`src/rtl/ppc_types.sv`:
```
// Shared PowerPC pipeline types: compare decode word and the compare
// reservation-station entry layout.
package ppc_types;

  typedef struct packed {
    logic l_bit;    // 64-bit compare when set
    logic logical;  // unsigned (cmpl) compare when set
  } cmp_decode_t;

  // Entry tags are stored at this width so the struct is parameter-free;
  // narrower tag widths are zero-extended into it.
  localparam int RS_TAG_MAX_W = 8;
  typedef logic [RS_TAG_MAX_W-1:0] rs_tag_t;

  typedef struct packed {
    logic        busy;
    cmp_decode_t control;
    logic [2:0]  cr_addr;
    logic [31:0] op1_value;
    logic        op1_pending;
    rs_tag_t     op1_tag;
    logic [31:0] op2_value;
    logic        op2_pending;
    rs_tag_t     op2_tag;
    logic        so_value;
    logic        so_pending;
    rs_tag_t     so_tag;
  } cmp_rs_entry_t;

  function automatic logic tag_hit(input logic pending, input rs_tag_t stored,
                                   input rs_tag_t bus);
    return pending && (stored == bus);
  endfunction

endpackage

```
`src/rtl/cmp_reservation_station_priority_encoder.sv`:
```
// Lowest-index-set encoder: reports whether any request bit is set and the
// index of the lowest one (zero when none).
module rs_priority_encoder #(
  parameter int WIDTH = 4,
  parameter int IDX_W = 2
) (
  input  logic [WIDTH-1:0] req,
  output logic             found,
  output logic [IDX_W-1:0] index
);

  always_comb begin
    found = |req;
    index = '0;
    for (int i = WIDTH - 1; i >= 0; i--) begin
      if (req[i]) index = IDX_W'(i);
    end
  end

endmodule

```
`src/rtl/cmp_reservation_station.sv`:
```
// Reservation station for the compare unit: holds dispatched compares until
// their GPR operands and XER[SO] arrive on the result bus, then issues them.
module cmp_reservation_station
  import ppc_types::*;
#(
  parameter int RS_ID_WIDTH = 5,
  parameter int RS_DEPTH    = 4,
  parameter int RS_OFFSET   = 0
) (
  input  logic                   clk,
  input  logic                   rst,
  input  logic                   dispatch_valid,
  output logic                   dispatch_ready,
  output logic [RS_ID_WIDTH-1:0] dispatch_rs_id,
  input  logic [2:0]             result_reg_addr_in,
  input  cmp_decode_t            control_in,
  input  logic [31:0]            op1_value_in,
  input  logic [31:0]            op2_value_in,
  input  logic                   op1_pending,
  input  logic                   op2_pending,
  input  logic [RS_ID_WIDTH-1:0] op1_tag,
  input  logic [RS_ID_WIDTH-1:0] op2_tag,
  input  logic                   so_value_in,
  input  logic                   so_pending,
  input  logic [RS_ID_WIDTH-1:0] so_tag,
  input  logic                   cdb_valid,
  input  logic [RS_ID_WIDTH-1:0] cdb_rs_id,
  input  logic [31:0]            cdb_value,
  input  logic                   cdb_so,
  output logic                   issue_valid,
  input  logic                   issue_ready,
  output logic [RS_ID_WIDTH-1:0] issue_rs_id,
  output logic [2:0]             issue_result_reg_addr,
  output logic [31:0]            issue_op1,
  output logic [31:0]            issue_op2,
  output logic                   issue_so,
  output cmp_decode_t            issue_control
);

  localparam int IDX_W = $clog2(RS_DEPTH);

  if (RS_DEPTH < 2 || RS_DEPTH > 8) begin : g_bad_depth
    $error("cmp_reservation_station: RS_DEPTH must be within 2..8");
  end
  if (RS_OFFSET + RS_DEPTH - 1 >= 2 ** RS_ID_WIDTH) begin : g_bad_offset
    $error("cmp_reservation_station: entry tags exceed RS_ID_WIDTH");
  end
  if (RS_ID_WIDTH > RS_TAG_MAX_W) begin : g_bad_width
    $error("cmp_reservation_station: RS_ID_WIDTH wider than stored tags");
  end

  cmp_rs_entry_t       entry_reg [RS_DEPTH];
  cmp_rs_entry_t       new_entry;
  logic [RS_DEPTH-1:0] free_vec;
  logic [RS_DEPTH-1:0] ready_vec;
  logic [RS_DEPTH-1:0] op1_wake;
  logic [RS_DEPTH-1:0] op2_wake;
  logic [RS_DEPTH-1:0] so_wake;
  logic                alloc_found;
  logic                issue_found;
  logic [IDX_W-1:0]    alloc_idx;
  logic [IDX_W-1:0]    issue_idx;
  logic                dispatch_fire;
  logic                issue_fire;
  rs_tag_t             cdb_tag;

  assign cdb_tag = rs_tag_t'(cdb_rs_id);

  // Per-entry status and result-bus wakeup, all from registered state.
  for (genvar gi = 0; gi < RS_DEPTH; gi++) begin : g_entry
    assign free_vec[gi]  = !entry_reg[gi].busy;
    assign ready_vec[gi] = entry_reg[gi].busy && !entry_reg[gi].op1_pending &&
                           !entry_reg[gi].op2_pending && !entry_reg[gi].so_pending;
    assign op1_wake[gi]  = cdb_valid && entry_reg[gi].busy &&
                           tag_hit(entry_reg[gi].op1_pending, entry_reg[gi].op1_tag, cdb_tag);
    assign op2_wake[gi]  = cdb_valid && entry_reg[gi].busy &&
                           tag_hit(entry_reg[gi].op2_pending, entry_reg[gi].op2_tag, cdb_tag);
    assign so_wake[gi]   = cdb_valid && entry_reg[gi].busy &&
                           tag_hit(entry_reg[gi].so_pending, entry_reg[gi].so_tag, cdb_tag);
  end

  rs_priority_encoder #(.WIDTH(RS_DEPTH), .IDX_W(IDX_W)) u_alloc_enc (
    .req   (free_vec),
    .found (alloc_found),
    .index (alloc_idx)
  );

  rs_priority_encoder #(.WIDTH(RS_DEPTH), .IDX_W(IDX_W)) u_issue_enc (
    .req   (ready_vec),
    .found (issue_found),
    .index (issue_idx)
  );

  assign dispatch_ready = alloc_found;
  assign dispatch_rs_id = RS_ID_WIDTH'(RS_OFFSET) + RS_ID_WIDTH'(alloc_idx);
  assign dispatch_fire  = dispatch_valid && alloc_found;
  assign issue_fire     = issue_found && issue_ready;

  // Incoming op, with any field whose producer broadcasts this same cycle
  // taken straight from the bus so it can never miss its wakeup.
  always_comb begin
    logic op1_byp;
    logic op2_byp;
    logic so_byp;
    op1_byp = cdb_valid && tag_hit(op1_pending, rs_tag_t'(op1_tag), cdb_tag);
    op2_byp = cdb_valid && tag_hit(op2_pending, rs_tag_t'(op2_tag), cdb_tag);
    so_byp  = cdb_valid && tag_hit(so_pending, rs_tag_t'(so_tag), cdb_tag);

    new_entry             = '0;
    new_entry.busy        = 1'b1;
    new_entry.control     = control_in;
    new_entry.cr_addr     = result_reg_addr_in;
    new_entry.op1_value   = op1_byp ? cdb_value : op1_value_in;
    new_entry.op1_pending = op1_pending && !op1_byp;
    new_entry.op1_tag     = rs_tag_t'(op1_tag);
    new_entry.op2_value   = op2_byp ? cdb_value : op2_value_in;
    new_entry.op2_pending = op2_pending && !op2_byp;
    new_entry.op2_tag     = rs_tag_t'(op2_tag);
    new_entry.so_value    = so_byp ? cdb_so : so_value_in;
    new_entry.so_pending  = so_pending && !so_byp;
    new_entry.so_tag      = rs_tag_t'(so_tag);
  end

  // Allocation only targets free entries and issue/wakeup only busy ones,
  // so the branches below never compete for the same entry.
  always_ff @(posedge clk or posedge rst) begin
    if (rst) begin
      for (int i = 0; i < RS_DEPTH; i++) begin
        entry_reg[i] <= '0;
      end
    end else begin
      for (int i = 0; i < RS_DEPTH; i++) begin
        if (dispatch_fire && alloc_idx == IDX_W'(i)) begin
          entry_reg[i] <= new_entry;
        end else begin
          if (issue_fire && issue_idx == IDX_W'(i)) begin
            entry_reg[i].busy <= 1'b0;
          end
          if (op1_wake[i]) begin
            entry_reg[i].op1_value   <= cdb_value;
            entry_reg[i].op1_pending <= 1'b0;
          end
          if (op2_wake[i]) begin
            entry_reg[i].op2_value   <= cdb_value;
            entry_reg[i].op2_pending <= 1'b0;
          end
          if (so_wake[i]) begin
            entry_reg[i].so_value   <= cdb_so;
            entry_reg[i].so_pending <= 1'b0;
          end
        end
      end
    end
  end

  assign issue_valid = issue_found;

  always_comb begin
    issue_rs_id           = '0;
    issue_result_reg_addr = '0;
    issue_op1             = '0;
    issue_op2             = '0;
    issue_so              = 1'b0;
    issue_control         = '0;
    if (issue_found) begin
      issue_rs_id           = RS_ID_WIDTH'(RS_OFFSET) + RS_ID_WIDTH'(issue_idx);
      issue_result_reg_addr = entry_reg[issue_idx].cr_addr;
      issue_op1             = entry_reg[issue_idx].op1_value;
      issue_op2             = entry_reg[issue_idx].op2_value;
      issue_so              = entry_reg[issue_idx].so_value;
      issue_control         = entry_reg[issue_idx].control;
    end
  end

endmodule

```
`config.mk`:
```
export PLATFORM = asap7
export DESIGN_NAME = cmp_reservation_station
export DESIGN_NICKNAME = d
export VERILOG_FILES = /design/src/rtl/ppc_types.sv /design/src/rtl/cmp_reservation_station_priority_encoder.sv /design/src/rtl/cmp_reservation_station.sv
export SDC_FILE = /design/constraint.sdc
export NUM_CORES = 1
export LEC_CHECK = 0
export BUFFER_PORTS_ARGS = -buffer_cell BUFx3_ASAP7_75t_R
export CORE_ASPECT_RATIO = 1.1
export CORE_MARGIN = 1
export CORE_UTILIZATION = 35
export CORNER = WC
export CTS_CLUSTER_DIAMETER = 20
export CTS_CLUSTER_SIZE = 16
export DETAILED_ROUTE_END_ITERATION = 6
export GPL_ROUTABILITY_DRIVEN = 0
export SYNTH_ARGS = -nofsm -noshare
export SYNTH_HDL_FRONTEND = slang
export SYNTH_SLANG_ARGS = --single-unit
```
`constraint.sdc`:
```
# times in ps, capacitances in fF
create_clock -name clk -period 1855 [get_ports clk]
set_input_delay 92.75 -clock clk [delete_from_list [all_inputs] [get_ports clk]]
set_output_delay 92.75 -clock clk [all_outputs]
set_load 2 [all_outputs]
```
==> impl_summary.md, run 1 <==
Status
The flow ran to the end, but the final reports show violations. The checks that failed: max-slew violations.

Drt
The total detailed-routing wirelength is 8.31 mm. Detailed routing inserted a total of 22,100 vias. The length of the first detailed-routing pass in iterations is 4. Summed over all nets, wire length on M4 after detailed routing comes to 1.19 mm. The count of antenna-violating nets left after detailed routing is 0. Using the TritonRoute via totals, the vias-per-cell ratio works out to 8.63. The DRC violation count after routing is 0. Dividing the detail-routed wire length by the instance count gives 3.25 microns.

The sum of M3 wire segment lengths after detailed routing is 4.08 mm. In this run, the number of DRC markers left after iteration 0 of detailed routing was 826. The wire length on M2 is 2.70 mm.

Power
Per report_power, the clock group accounts for 15.2% of the total. The worst ir drop on vdd is 1620 uV. Registers are responsible for 37.2% of the overall power.

In this run the power density over the cells is 2800 nW/um^2. In this run the static leakage power is 2920 nW. The net load switching power is 0.313 mW.

The switching portion of total power is 34.6%. The internal power consumption is 0.591 mW. The relative contribution of combinational cells to total power is 47.5%.

GRT
The number of global-route vias before repair is 19,700. For this run the aggregate overflow at the end of global routing stands at 0. The wire length of the first global-routing pass is 12.1 mm.

In the global route stage, overall resource usage came out at 10.6%. The maximum number of pins on one net before global-route repair is 78.

Cells and area
The number of nets in the final layout is 2,415. The total of fill cells in the finished design is 3,744. The flip-flop count of the largest register, all copies and words added is 356.

The layout overhead on the synthesized area is 16.8%. Of the cells placed in the final design, the portion with a size suffix greater than 1 is 34.2%. The total inserted antenna cells is 0.

Yosys
The adder and majority cell fraction of the synthesized area is 0%. Summing the areas of all and, or, nand and nor instances in the mapped netlist gives 8.28% of the synthesized area. The number of distinct library cells after synthesis is 38.

The count of mapped cells out of synthesis is 1,715. After Yosys synthesis, XOR and XNOR cells account for 4.30% of the synthesized area. The combined area of all synthesized cells is 278 sq um. In this run the biggest area consumer among cell types represents 48.6% of the synthesized area.

The largest total area in the synthesized netlist belongs to DFFASRHQNx1. For this run, the number of Yosys warnings is 1. Sequential elements use 48.6% of the synthesized area.

Sorting the synthesized cells by area gives the leading types as DFFASRHQNx1 (49%), AO222x2 (12%), AO221x1 (5.1%). The area fraction in compound gates after synthesis is 29.0%. After synthesis, the mean cell area works out to 0.162 sq um. The number of flip-flops and latches in the synthesized netlist is 356. The combinational family with the most area after synthesis is compound AO/OA/AOI/OAI gates.

Job
The number of max-capacitance violations reported is 0.

Timing
Static timing analysis puts the maximum clock frequency at 0.969 GHz. The sum of negative setup slack is 0 ps. Measured against its own limit, the worst slew margin works out to -3.59%.

Across the routed clock network, the largest skew measured is 15.6 ps. The number of max-slew violations in the final report is 28. For the pin with the worst max-slew slack, the measured transition is 331 ps.

The worst setup margin is 823 ps. The worst path uses 55.6% of the clock period. Setup violations remaining at the end of the flow were counted as 0. Setup repair after global routing left no endpoint under its margin. The final critical delay including setup and external delays is 1032 ps. The count of final hold-check violations is 0.

Setup path
The buffering stage count on the worst path with inverters included is 4. The slowest stage of the critical path is the OA211x2 cell. The worst path required time is 1762 ps. The capturing element type of the critical path is an output pin. The reg-to-reg setup timing slack is 1216 ps.

The worst setup path category is register to output pin. The type of element launching the critical path is a register. The signal on the critical path passes through INVx1 -> AND4x1 -> BUFx5 -> OA211x2 -> BUFx2 -> AO221x1 -> BUFx3.

In this design, the stage delay of the slowest critical-path cell is 182 ps. Along the worst path, the maximum fanout reaches 67. The arrival time at the worst endpoint is 939 ps.

The cell family contributing the most delay on the critical path is buffers and inverters.

Place
Timing analysis after detailed placement gives a worst setup slack of 981 ps. The quantity of I/O buffers inserted on ports is 206. Detailed placement ended at an HPWL of 5.14 mm.

Die
The floorplan step set the die width to 28.9 microns. The total core area is 788 sq um. The initial cell density of the core is 35.2%. The number of standard-cell rows in the floorplan is 109. The I/O pin count is 213. The die covers 910 sq um. The die is 31.5 microns tall.

Clock network
After clock tree synthesis, the clock-pin slew on the worst setup and hold paths is 22 ps. In this run the number of H-tree levels came out at 1. The clock tree root driver cell is BUFx8. The total CTS buffers is 26. TritonCTS built the clock tree.

Counting along the longest clock path gives a buffer depth of 3. Once the clock tree was built, the setup fixing pass inserted 0 buffers. The later-pin clock latency in the skew report is 140 ps. The count of clock tree sinks is 356. The number of gates resized after CTS is 0.

Min path
The class of the tightest hold or removal check is primary input to register.
[cell usage after synthesis]
| master | number |
|---|---|
| INVx1 | 276 |
| TIEHIx1 | 1 |
| AO21x1 | 45 |
| AND4x1 | 11 |
| XNOR2x2 | 42 |
| BUFx2 | 141 |
| AOI22x1 | 1 |
| NOR2x1 | 9 |
| NAND2x1 | 87 |
| BUFx4f | 5 |
| OR3x1 | 10 |
| AND3x1 | 78 |
| TIELOx1 | 1 |
| BUFx12f | 4 |
| XOR2x2 | 16 |
| AND2x4 | 6 |
| BUFx3 | 9 |
| AND4x2 | 1 |
| XNOR2x1 | 14 |
| AND2x2 | 17 |
| AO221x1 | 98 |
| AO222x2 | 194 |
| OA21x2 | 114 |
| BUFx6f | 16 |
| AO32x1 | 38 |
| OA31x2 | 1 |
| OAI22x1 | 6 |
| DFFASRHQNx1 | 356 |
| OA211x2 | 2 |
| OR4x1 | 20 |
| OR2x2 | 2 |
| OAI21x1 | 19 |
| NAND2x2 | 1 |
| XOR2x1 | 1 |
| OR5x1 | 7 |
| AO31x2 | 1 |
| AND5x1 | 1 |
| AO22x1 | 64 |
[tightest hold or removal path, cell delays in order]
cell and delay, ps:
BUFx2 24, BUFx3 28, AO32x1 34
[worst paths after layout]
kind,from,to,cells past startpoint
setup / recovery,entry_reg[195],issue_op1[1],7
hold / removal,so_pending,entry_reg[8],3
setup reg to reg,entry_reg[391],entry_reg[217],6
hold reg to reg,entry_reg[290],entry_reg[290],2
max in group asynchronous,rst,entry_reg[59],5
min in group asynchronous,rst,entry_reg[314],3
[routing by layer]
metal / vias to the layer above / share of wire [%] / GRT usage [%]
M7: - / 0 / 0
M6: 0 / 0.012 / 0
M5: 4 / 4.1 / 2.79
M4: 265 / 14 / 2.54
M3: 2258 / 49 / 22.0
M2: 12400 / 32 / 24.6
M1: 7131 / - / -
[timing repair]
item	in CTS	in global routing
hold endpoints to repair	361	0
hold buffers	122	0
endpoints found under the setup margin	0	0
[cell families after synthesis]
kind of cell | count (synthesis)
AOI/OAI and AO/OA | 583
xor gates and xnor gates | 73
buffers and inverters | 451
DFF | 356
other | 2
and+or+nand+nor | 250
[through the flow]
| stage | instance area, sq um | cells | hold slack, ps | util (%) | power [mW] |
|---|---|---|---|---|---|
| 3_5_place_dp | 307 | 2407 | 103 | 38.9 | 0.764 |
| 2_1_floorplan | 293 | 2075 | 99.0 | - | 0.686 |
| 6_report | 324 | 2557 | 18.5 | 41.1 | 0.907 |
| 5_1_grt | 324 | 2557 | 8.73 | 41.1 | 0.935 |
| 3_3_place_gp | 307 | 2407 | 102 | 38.9 | 0.761 |
| 4_1_cts | 324 | 2557 | 12.0 | 41.1 | 0.906 |
[power groups by stage]
stage	clock (mW)	sequential, mW	combinational [mW]
2_1_floorplan	0	0.338	0.348
3_3_place_gp	0	0.340	0.420
3_5_place_dp	0	0.341	0.423
4_1_cts	0.140	0.338	0.428
5_1_grt	0.145	0.342	0.448
6_report	0.138	0.338	0.431
[cell usage in the layout (no fill, tap or decap), drive strengths merged, types with 7 or more instances in the layout]
| master | instances |
|---|---|
| XOR2 | 17 |
| OR5 | 7 |
| AO22 | 64 |
| AO32 | 38 |
| AND2 | 23 |
| NOR2 | 9 |
| AO21 | 45 |
| AO222 | 194 |
| OR3 | 10 |
| OAI21 | 19 |
| NAND2 | 88 |
| XNOR2 | 56 |
| AO221 | 98 |
| OA21 | 114 |
| AND3 | 78 |
| INV | 276 |
| OR4 | 20 |
| TIEHI | 356 |
| DFFASRHQN | 356 |
| AND4 | 12 |
| BUF | 383 |
[area by class of cell]
cell class	count	area, sq um	area share (%)
multi-input combinational	906	115	35.6
tap	273	7.96	2.46
inverter	276	12.1	3.74
timing repair buffer	356	29.3	9.05
clock buffer	27	8.22	2.54
clock inverter	1	0.350	0.108
sequential	356	135	41.6
tie	362	15.8	4.88
Note: power is estimated with default switching activity, not from simulation.
==> run 2: changes to the inputs <==
Clock period 1855 ps to 920 ps, I/O delays scaled along.
==> run 2 against run 1 <==
  * Highest routed layer is now M5
  * Count of clock-buffer cells in the layout stayed put
  * Critical endpoint is now issue_op1[10]
  * Register-to-register slack got worse by 980 ps
  * The run now ends clean
  * Sequential cell count is the same
==> impl_summary.md, run 2 (synthesis gave the netlist of run 1 again) <==
Status
The run finished with clean final reports.

Clock network
CTS saw 356 sinks. The CTS H-tree depth is 1. Clock latency on the worst-skew pair, taken at its later pin, is 143 ps. The buffers inserted during post-CTS setup optimization is 0. The total CTS buffers is 26. The number of buffers between clock root and the deepest sink is 3.

The clock tree root driver cell is BUFx8. The clock transition at the register clock pins on the worst setup and hold paths after CTS is 23 ps. The clock tree from TritonCTS is done.

Die
The die area is 910 sq um. The floorplan has 109 rows. The initial cell density of the core is 35.2%. The total area inside the core boundary comes to 788 sq um. The vertical die dimension is 31.5 microns.

The I/O pin count is 213. The die width is 28.9 microns.

Setup path
The type of element launching the critical path is a register. The capturing element type of the critical path is an output pin. The largest single stage delay on the critical path is 131 ps. The arrival time at the worst endpoint is 795 ps. By startpoint and endpoint, the worst setup path is classified as register to output pin.

The largest individual stage delay along the critical path comes from the cell DFFASRHQNx1. Traced cell by cell, the critical path runs through OR4x1 -> AND2x2 -> BUFx2 -> AO22x1 -> AO221x1 -> BUFx3. The maximum fanout count along the critical path is 34. The category of cells accounting for the largest share of critical-path delay is simple AND/OR/NAND/NOR gates. The worst path required time is 874 ps.

The buffering stage count on the worst path with inverters included is 2.

Power
Sequential cells burn 36.0% of the power. Of the total power, the share spent switching nets is 34.7%. The relative contribution of combinational cells to total power is 49.2%. Summing internal, switching and leakage power gives 1.89 mW. Dividing total power by cell area gives a power density of 5540 nW/um^2. The share of total power dissipated in the clock network is 14.8%. In this run the static leakage power is 3160 nW.

The worst ir drop on vdd is 2400 uV. For this design the total switching power over the nets is 0.656 mW. The internal portion of the total power is 1.23 mW.

Drt
The total detailed-routing wirelength is 8.91 mm. Once detail routing completed, the nets flagged for antenna violations numbered 0. For this run, design rule violations remaining after detail routing come to 0. The via total after detailed routing is 23,300. The length of the first detailed-routing pass in iterations is 4.

The count of routing violations after the opening detailed-route iteration is 791. Dividing the detail-routed via count by the number of cells gives 8.36. The average detailed-routed wire length per instance is 3.19 microns.

Cells and area
Relative to the synthesized area, the layout overhead comes to 22.9%. The total inserted antenna cells is 0. The flip-flop count of the largest register, all copies and words added is 356. The most frequent standard cell in the layout excluding fill and tap cells is BUFx2. The number of standard cells in the final layout excluding fillers is 2,790.

The total of fill cells in the finished design is 3,904. The net count of the finished layout is 2,648. Registers take 135 sq um. The library cells used most frequently in the layout, excluding fill and tap cells, are BUFx2 (369), DFFASRHQNx1 (356), TIEHIx1 (356). The area used by multi-input combinational logic is 115 sq um. Cells with a size suffix above 1 make up 40.3% of the layout.

GRT
The number of global-route vias before repair is 20,500. Summed over all layers, the global routing overflow is 0. The maximum number of pins on one net before global-route repair is 90. The total track usage is 11.3%. The first global-routing pass estimated 12.7 mm of wire.

Job
The number of max-capacitance violations reported is 0.

Place
Prior to clock tree synthesis, the placed netlist has a worst setup slack of 238 ps. After detailed placement, the design holds a cell count of 2,412. During placement, the flow inserted port buffers numbering 206.

The placed wire-length estimate after detailed placement is 5.34 mm.

Timing
The clock skew after layout is 17.8 ps. The sum of negative setup slack is 0 ps. Setup repair after global routing left no endpoint under its margin.

The final setup violation count is 0. Subtracting the final worst setup slack from the clock period gives 841 ps. For this run, the top clock speed supported by timing is 1.19 GHz. The number of max-slew violations in the final report is 0. The pin slew with the least headroom to its limit is 301 ps. In this run the tightest slew margin relative to its limit is 5.89%. The final worst-path cycle share is 91.4%. The count of final hold-check violations is 0. The final hold slack is 3.91 ps. Once routing completed, OpenROAD measured the worst setup slack at 78.8 ps.

Min path
The path class of the tightest hold or removal check is primary input to register.
run 2: final cells by class:
| type | instances | area share, % |
|---|---|---|
| Timing Repair Buffer | 589 | 13.6 |
| Sequential cell | 356 | 39.5 |
| Tap cell | 273 | 2.33 |
| Inverter | 276 | 3.56 |
| Clock buffer | 27 | 2.41 |
| Multi-Input combinational cell | 906 | 33.8 |
| Tie cell | 362 | 4.64 |
| Clock inverter | 1 | 0.103 |
run 2: repair_timing:
item | 4_1_cts | 5_1_grt
hold endpoints to repair | 437 | 21
hold buffers | 335 | 15
resized for setup | 0 | 0
run 2: tightest hold or removal path: stages:
cell and delay [ps]:
BUFx2 23, BUFx3 29, AO222x2 43, BUFx2 28
run 2: per-layer routing:
layer | global-route usage (%) | part of all wire, % | wire length (microns)
M6 | 0 | 0 | 0
M5 | 2.87 | 4.0 | 359
M2 | 26.0 | 33 | 2920
M3 | 23.8 | 50 | 4440
M7 | 0 | 0 | 0
M4 | 2.62 | 13 | 1190
run 2: power groups by stage:
stage / Clock [mW] / Sequential, mW / Combinational [mW]
2_1_floorplan: 0 / 0.676 / 0.700
3_3_place_gp: 0 / 0.685 / 0.846
3_5_place_dp: 0 / 0.687 / 0.853
4_1_cts: 0.281 / 0.680 / 0.917
5_1_grt: 0.293 / 0.689 / 0.962
6_report: 0.280 / 0.680 / 0.929
run 2: final timing paths:
| check | from | endpoint | slack [ps] | cells past startpoint |
|---|---|---|---|---|
| worst max-delay path | entry_reg[195] | issue_op1[10] | 79 | 6 |
| worst min-delay path | cdb_value[25] | entry_reg[183] | 4 | 4 |
| worst max register to register | entry_reg[391] | entry_reg[227] | 236 | 7 |
| worst min register to register | entry_reg[288] | entry_reg[288] | 104 | 2 |
| max in group asynchronous | rst | entry_reg[88] | 653 | 5 |
| min in group asynchronous | rst | entry_reg[148] | 7 | 4 |
run 2: metrics by stage:
stage	instance area (sq um)	utilization, %
finish	341	43.3
global route	341	43.3
detailed placement	307	39.0
global placement	307	39.0
floorplan	293	-
CTS	340	43.2
==> run 3: changes to the inputs <==
Settings changed: REMOVE_ABC_BUFFERS from default to 1.
==> run 3 against run 2 <==
  * Sequential cell count did not move
  * Clock power hardly changed
  * Sequential power about the same
  * Worst setup slack improved by 3.3 ps
  * Register-to-register slack worse by 9.9 ps
  * Worst hold slack improved by 0.13 ps
  * Count of clock-buffer cells in the layout shrank 1
  * First-iteration DRC count decreased by 2.0%
  * Wire length is 1.4% higher
  * Via count is 1.8% higher
  * Critical path depth stayed put
  * Largest cell class unchanged
  * Non-clock buffer count grew 37
==> impl_summary.md, run 3 (synthesis gave the netlist of run 1 again) <==
Die
The total core area is 788 sq um. The number of standard-cell rows in the floorplan is 109. The die area is 910 sq um. The vertical die dimension is 31.5 microns. The I/O pin count is 213. From left edge to right edge, the die measures 28.9 microns. The initial utilization of the core area, before any placement, comes to 35.2%.

Drt
The post-detailed-route via-to-cell ratio is 8.40. Summed over all layers, the routed wires come to 9.04 mm. The count of routing violations after the opening detailed-route iteration is 775. In the routed design, unresolved DRC markers number 0. For this block, the via count after detailed routing is 23,700. In this run the remaining antenna-violating nets after routing total 0. Dividing the detail-routed wire length by the instance count gives 3.20 microns. The length of the first detailed-routing pass in iterations is 4.

Cells and area
Fill cells in the final layout number 3,853. After the last flow step, the layout net total stands at 2,685. The library cell used most frequently in the layout, excluding fill and tap cells, is BUFx2. After routing the design area is 344 sq um. Summing all multi-input logic gate instances after layout gives 115 sq um. The total inserted antenna cells is 0. The combined flip-flop and latch cell area is 135 sq um. The number of standard cells in the final layout excluding fillers is 2,827. The layout cell share with drive strength beyond 1 is 41.2%.

In the layout the commonest cells are BUFx2 (404), DFFASRHQNx1 (356), TIEHIx1 (356). From synthesis to final layout, the design area changed by 23.9%. The flip-flop count of the largest register, all copies and words added is 356.

Power
The leakage component of the power is 3200 nW. The worst-case IR drop observed on VDD is 2500 uV. For this design the ratio of total power to cell area is 5530 nW/um^2.

GRT
The first global-routing pass estimated 13.0 mm of wire. The number of global-route vias before repair is 20,900. The total congestion overflow is 0. The maximum number of pins on one net before global-route repair is 78.

For this run, the total global-route usage over all layers was measured as 11.5%.

Setup path
The worst setup path is of the register to output pin kind. STA puts the critical path data arrival time at 792 ps. For this run, the slowest stage of the critical path takes 134 ps. The capturing element type of the critical path is an output pin. The category of cells accounting for the largest share of critical-path delay is simple AND/OR/NAND/NOR gates. The critical path goes through OR4x1 -> AND2x2 -> BUFx2 -> AO22x1 -> AO221x1 -> BUFx3. The buffering stage count on the worst path with inverters included is 2.

Along the worst path, the maximum fanout reaches 40. The worst path required time is 874 ps. STA classifies the critical path startpoint as a register. For this design, the slowest cell found on the critical path is AND2x2.

Clock network
Buffers added to address setup during post-CTS repair amount to 0. The clock net in this run drives a total of 356 sinks. The number of buffers between clock root and the deepest sink is 3. The clock tree root driver cell is BUFx8. The clock transition at the register clock pins on the worst setup and hold paths after CTS is 22 ps. TritonCTS created 26 clock buffers.

The clock reaches the later pin of the worst-skew pair after 143 ps. The clock tree from TritonCTS is done. CTS built an H-tree with a depth of 1.

Place
After legalization and detailed placement, the total HPWL measured 5.35 mm. Port buffering added 206 buffers. After detailed placement, the total cell area comes to 307 sq um. The cell count after placement is 2,407.

Timing
Between clock sinks in the finished design, the worst skew comes to 14.6 ps. The worst pin sits at a relative slew slack of 8.54%. For this run, the top clock speed supported by timing is 1.19 GHz.

Setup repair after global routing left no endpoint under its margin. The worst path uses 91.1% of the clock period. Setup violations remaining at the end of the flow were counted as 0. The sum of negative setup slack is 0 ps. The pin slew with the least headroom to its limit is 293 ps. The final critical delay including setup and external delays is 838 ps. The number of max-slew violations in the final report was 0.

The count of final hold-check violations is 0.

Status
The run finished with clean final reports.

Min path
The tightest min-delay check is of the primary input to register type.

Job
The number of max-capacitance violations reported is 0.
## run 3: power breakdown
part           total [mW]  switching, mW  leakage (nW)  internal, mW
Clock               0.279          0.132           180         0.146
Sequential          0.680         0.0791           842         0.600
Combinational       0.944          0.452          2180         0.490
Total                1.90          0.664          3200          1.24
## run 3: path summary, 6_finish.rpt
| path | startpoint | endpoint | slack, ps | cells after the start |
|---|---|---|---|---|
| max in group asynchronous | rst | entry_reg[133] | 664 | 6 |
| min | so_tag[3] | entry_reg[3] | 4 | 4 |
| max reg2reg | entry_reg[391] | entry_reg[225] | 226 | 7 |
| min in group asynchronous | rst | entry_reg[194] | 22 | 5 |
| max | entry_reg[195] | issue_op1[2] | 82 | 6 |
| min reg2reg | entry_reg[290] | entry_reg[290] | 102 | 2 |
## run 3: layer usage
metal	wire length (microns)	global-route usage [%]
M7	0	0
M6	0	0
M5	320	2.44
M4	1460	3.86
M3	4340	23.0
M2	2920	27.1
## run 3: per-stage QoR
stage	worst slack (ps)	hold slack, ps	utilization, %	power [mW]
after floorplan	-867	56.6	-	1.33
after global placement	257	89.3	38.9	1.54
after detailed placement	245	89.5	38.9	1.54
after CTS	91.2	0.0402	43.5	1.89
after global routing	61.9	0.127	43.6	1.96
final	82.1	4.03	43.6	1.90
## run 3: cell type report
cell class / count / share of cell area [%]
Clock buffer: 26 / 2.30
Clock inverter: 2 / 0.212
Multi-Input combinational cell: 906 / 33.6
Inverter: 276 / 3.52
Sequential cell: 356 / 39.2
Tie cell: 362 / 4.60
Timing Repair Buffer: 626 / 14.3
Tap cell: 273 / 2.31
## run 3: tightest hold or removal path, stage by stage
cell and delay, ps:
BUFx2 23, BUFx3 28, BUFx2 36, OA21x2 37
## run 3: timing repair
action | in CTS | in global routing
hold buffers | 377 | 15
resized for setup | 0 | 0
endpoints found under the hold margin | 402 | 21
